$ cat src/rtl/accum3_seq.sv
// Handshaked accumulator: one command per IDLE->CALC->RESULT pass, with a
// ripple-carry add path, sticky overflow and optional saturation.
module accum3_seq #(
  parameter int unsigned WIDTH    = 3,
  parameter bit          SATURATE = 1'b0
) (
  input  logic             clk,
  input  logic             rst,
  input  logic             in_valid,
  output logic             in_ready,
  input  logic [1:0]       in_cmd,
  input  logic [WIDTH-1:0] in_data,
  output logic             out_valid,
  input  logic             out_ready,
  output logic [WIDTH-1:0] acc,
  output logic             carry,
  output logic             ovf
);

  localparam logic [1:0] IDLE   = 2'd0;
  localparam logic [1:0] CALC   = 2'd1;
  localparam logic [1:0] RESULT = 2'd2;

  localparam logic [1:0] CMD_ADD  = 2'b00;
  localparam logic [1:0] CMD_ADC  = 2'b01;
  localparam logic [1:0] CMD_LOAD = 2'b10;
  localparam logic [1:0] CMD_CLR  = 2'b11;

  logic [1:0]       state_q;
  logic [1:0]       state_d;
  logic             in_ready_d;
  logic             out_valid_d;
  logic [1:0]       cmd_q;
  logic [WIDTH-1:0] data_q;
  logic [WIDTH-1:0] sum;
  logic             cout;

  // Next-state logic; handshake outputs are registered decodes of the next state
  always_comb begin
    state_d = state_q;
    case (state_q)
      IDLE:    if (in_valid) state_d = CALC;
      CALC:    state_d = RESULT;
      RESULT:  if (out_ready) state_d = IDLE;
      default: state_d = IDLE;
    endcase
    in_ready_d  = (state_d == IDLE);
    out_valid_d = (state_d == RESULT);
  end

  always_ff @(posedge clk) begin
    if (rst) begin
      state_q   <= IDLE;
      in_ready  <= 1'b1;
      out_valid <= 1'b0;
    end else begin
      state_q   <= state_d;
      in_ready  <= in_ready_d;
      out_valid <= out_valid_d;
    end
  end

  // Ripple of full-adder stages; carry-in is the stored carry only for ADC
  always_comb begin
    logic cy;
    cy  = (cmd_q == CMD_ADC) ? carry : 1'b0;
    sum = '0;
    for (int i = 0; i < int'(WIDTH); i++) begin
      sum[i] = acc[i] ^ data_q[i] ^ cy;
      cy     = (acc[i] & data_q[i]) | (cy & (acc[i] ^ data_q[i]));
    end
    cout = cy;
  end

  // Command capture on acceptance in IDLE
  always_ff @(posedge clk) begin
    if (rst) begin
      cmd_q  <= CMD_CLR;
      data_q <= '0;
    end else if (state_q == IDLE && in_valid) begin
      cmd_q  <= in_cmd;
      data_q <= in_data;
    end
  end

  // Architectural state changes only in CALC
  always_ff @(posedge clk) begin
    if (rst) begin
      acc   <= '0;
      carry <= 1'b0;
      ovf   <= 1'b0;
    end else if (state_q == CALC) begin
      case (cmd_q)
        CMD_ADD, CMD_ADC: begin
          acc   <= (SATURATE && cout) ? {WIDTH{1'b1}} : sum;
          carry <= cout;
          if (cout) ovf <= 1'b1;
        end
        CMD_LOAD: begin
          acc   <= data_q;
          carry <= 1'b0;
        end
        default: begin
          acc   <= '0;
          carry <= 1'b0;
          ovf   <= 1'b0;
        end
      endcase
    end
  end

endmodule

$ cat config.mk
export PLATFORM = asap7
export DESIGN_NAME = accum3_seq
export DESIGN_NICKNAME = d
export VERILOG_FILES = /design/src/rtl/accum3_seq.sv
export SDC_FILE = /design/constraint.sdc
export NUM_CORES = 1
export LEC_CHECK = 0
export ABC_AREA = 0
export CORE_MARGIN = 0.75
export CORE_UTILIZATION = 40
export CORNER = WC
export CTS_CLUSTER_DIAMETER = 8
export DETAILED_ROUTE_END_ITERATION = 8
export DONT_BUFFER_PORTS = 1
export PLACE_DENSITY = 0.58
export SETUP_SLACK_MARGIN = 2.0
export SLEW_MARGIN = 40
export SYNTH_ARGS = -nofsm -noshare
export SYNTH_HDL_FRONTEND = slang
export SYNTH_SLANG_ARGS = --single-unit
$ cat constraint.sdc
# times in ps, capacitances in fF
create_clock -name clk -period 580 [get_ports clk]
set_input_delay 29 -clock clk [delete_from_list [all_inputs] [get_ports clk]]
set_output_delay 29 -clock clk [all_outputs]
set_load 2 [all_outputs]
==> impl_metrics.env <==
export IMPL_vias=683
export IMPL_synth_top_area_cell="DFFHQNx1"
export IMPL_synthTopCellsByArea="DFFHQNx1 (35%), INVx1 (7.2%), OA31x2 (6.0%)"
export IMPL_core_um2=26.6
export IMPL_grt_use_total_pct=5.10
export IMPL_hpwl_um=123
export IMPL_cts_buffers=3
export IMPL_cpPeakStageDelay_ps=108
export IMPL_maxSlewViolCount=0
export IMPL_h_tree_depth=1
export IMPL_postPlaceCellArea_um2=11.1
export IMPL_antenna_cells=0
export IMPL_p_per_area_mw_per_mm2=3590
export IMPL_critical_path_class="reg -> reg"
export IMPL_endpoint_kind="register"
export IMPL_start_util_pct=41.2
export IMPL_die_area_um2=45.3
export IMPL_io_pins=16
export IMPL_root_buffer="BUFx2"
export IMPL_post_synth_num_cell_types=26
export IMPL_rows=19
export IMPL_postCtsSetupRepairBufs=0
export IMPL_hold_viol_final=0
export IMPL_crit_family="adder cells"
export IMPL_die_y_um=6.73
export IMPL_p_leak_nw=126
export IMPL_viasPerCell=5.51
export IMPL_synth_cell_area_um2=11.0
export IMPL_max_slew_worst_pin_slew_ps=171
export IMPL_period_needed_ps=486
export IMPL_cts_tree="done"
export IMPL_cts_resized=0
export IMPL_clkLatencyLatePin_ps=62
export IMPL_max_freq_mhz=2060
export IMPL_crit_required_ps=626
export IMPL_worstPathArrival_ps=533
export IMPL_ys_ff_latch=13
export IMPL_ant_nets=0
export IMPL_skew_ps=4.89
export IMPL_hold_ws_ps=7.52
export IMPL_synth_cells=83
export IMPL_ys_flop_type="DFFHQNx1"
export IMPL_gp_congestion=0.460
export IMPL_grt_overflow=0
export IMPL_tns_ps=0
export IMPL_crit_chain="INVx1, AND3x1, FAx1, INVx1, FAx1, INVx1, FAx1, INVx1, AND4x1, OA31x2"
export IMPL_port_buffers=0
export IMPL_stdcell_area_um2=11.9
export IMPL_max_cap_viol_count=0
export IMPL_synth_top_area_share_pct=34.6
export IMPL_drc_errors=0
export IMPL_postSynth_asyncResetShare_pct=0
export IMPL_cts_clk_slew_worst_paths_ps=40
export IMPL_max_clock_path_buffers=2
export IMPL_grt_max_degree=13
export IMPL_period_share_pct=83.8
export IMPL_crit_top_cell="INVx1"
export IMPL_drt_first_iter_violations=8
export IMPL_status="finished, final reports clean"
export IMPL_drt_pass1_iter_count=2
export IMPL_hold_class="in -> reg"
export IMPL_vdd_drop_max_uv=1240
export IMPL_syn_area_per_cell_um2=0.132
export IMPL_ys_warn_count=1
export IMPL_die_w_um=6.73
export IMPL_slew_headroom_pct=46.6
export IMPL_cp_start_kind="register"
export IMPL_synthTopCellsByCount="INVx1 (18), DFFHQNx1 (13), NAND2x1 (5)"
export IMPL_grt_first_pass_wirelength_um=279
export IMPL_critPathSlowestCell="DFFHQNx1"
export IMPL_wl_per_cell_um=1.37
export IMPL_clock_sinks=13
export IMPL_drive_gt1_share_pct=36.0
export IMPL_wirelength_um=170
export IMPL_yosysMostFrequentCell="INVx1"
export IMPL_syn_to_final_growth_pct=8.52
export IMPL_finalSetupViolCount=0
export IMPL_fillers=147
export IMPL_synth_nets=95
export IMPL_grt_pass1_vias=634
export IMPL_rsz0062_at_grt="false"
export IMPL_nets=99
export IMPL_yosysSeqAreaShare_pct=34.6
export IMPL_cp_num_buf_inv=4
export IMPL_cp_max_fo=6
report_power, final:
group	internal (mW)	switching [mW]	leakage (nW)
clock	0.00544	0.00700	3.77
combinational	0.00301	0.00362	86.2
sequential	0.0221	0.00129	36.4
total	0.0306	0.0119	126
metrics by stage:
stage	power [mW]	setup slack (ps)	utilization, %	instances
2_1_floorplan	0.0315	119	-	83
3_3_place_gp	0.0301	99.3	41.7	113
3_5_place_dp	0.0302	93.2	41.7	113
4_1_cts	0.0426	93.4	44.4	123
5_1_grt	0.0441	73.8	44.7	124
6_report	0.0426	93.7	44.7	124
final timing paths:
| kind | start | end | cells after the start | slack, ps |
|---|---|---|---|---|
| setup / recovery | cmd_q[0] | acc[2] | 10 | 94 |
| setup reg to reg | cmd_q[0] | acc[2] | 10 | 94 |
| hold / removal | rst | acc[0] | 2 | 8 |
| hold reg to reg | carry | carry | 2 | 98 |
layer usage:
metal,routed length [µm],vias to the layer above,global-route usage (%)
M2,62,369,10.6
M7,0,-,0
M1,-,266,-
M5,6,0,1.83
M3,81,40,10.1
M4,20,8,2.45
M6,0,0,0
logic make-up (layout without fill, tap and decap cells):
logic type / Yosys count / after routing / synth area share [%]
flops: 13 / 13 / 34.6
compound gates: 17 / 17 / 20.6
simple gates: 21 / 21 / 21.3
buf+inv: 29 / 32 / 17.8
fa+ha+maj: 3 / 3 / 5.59
state kept, by name, summed over array words and instances, names as in the netlist:
register	count
out_valid	1
carry	1
ovf	1
cmd_q	2
in_ready	1
state_q	1
data_q	3
acc	3
cell type report:
cell class | count | area (µm²) | share of cell area [%]
multi-input combinational | 41 | 5.21 | 43.8
sequential | 13 | 3.79 | 31.9
tap | 38 | 1.11 | 9.33
inverter | 20 | 0.904 | 7.61
timing repair buffer | 8 | 0.583 | 4.91
clock buffer | 4 | 0.292 | 2.45
repair_timing:
| action | in CTS | in global routing |
|---|---|---|
| hold endpoints to repair | 9 | 1 |
| setup endpoints to repair | 0 | 0 |
| hold buffers | 6 | 1 |
worst reg2reg max path, delay by kind of cell, from the launching register on:
family | cells | stage delay [ps]
adder cells (fa/ha/maj) | 3 | 142
flip-flops | 1 | 108
buffers and inverters | 4 | 99
AND/OR/NAND/NOR | 2 | 83
AO/OA/AOI/OAI | 1 | 41
cells in the final DEF, fill, tap and decap left out, drive strengths merged:
| master | count |
|---|---|
| NAND3 | 1 |
| NOR2 | 1 |
| NAND2 | 6 |
| AO31 | 1 |
| DFFHQN | 13 |
| AND5 | 3 |
| AO21 | 3 |
| FA | 3 |
| AND3 | 2 |
| OR2 | 2 |
| OR4 | 2 |
| BUF | 12 |
| OA21 | 4 |
| OR3 | 1 |
| OA31 | 3 |
| OA211 | 4 |
| INV | 20 |
| AOI21 | 2 |
| AND4 | 3 |
No activity file was read; power rests on OpenSTA's default activity.
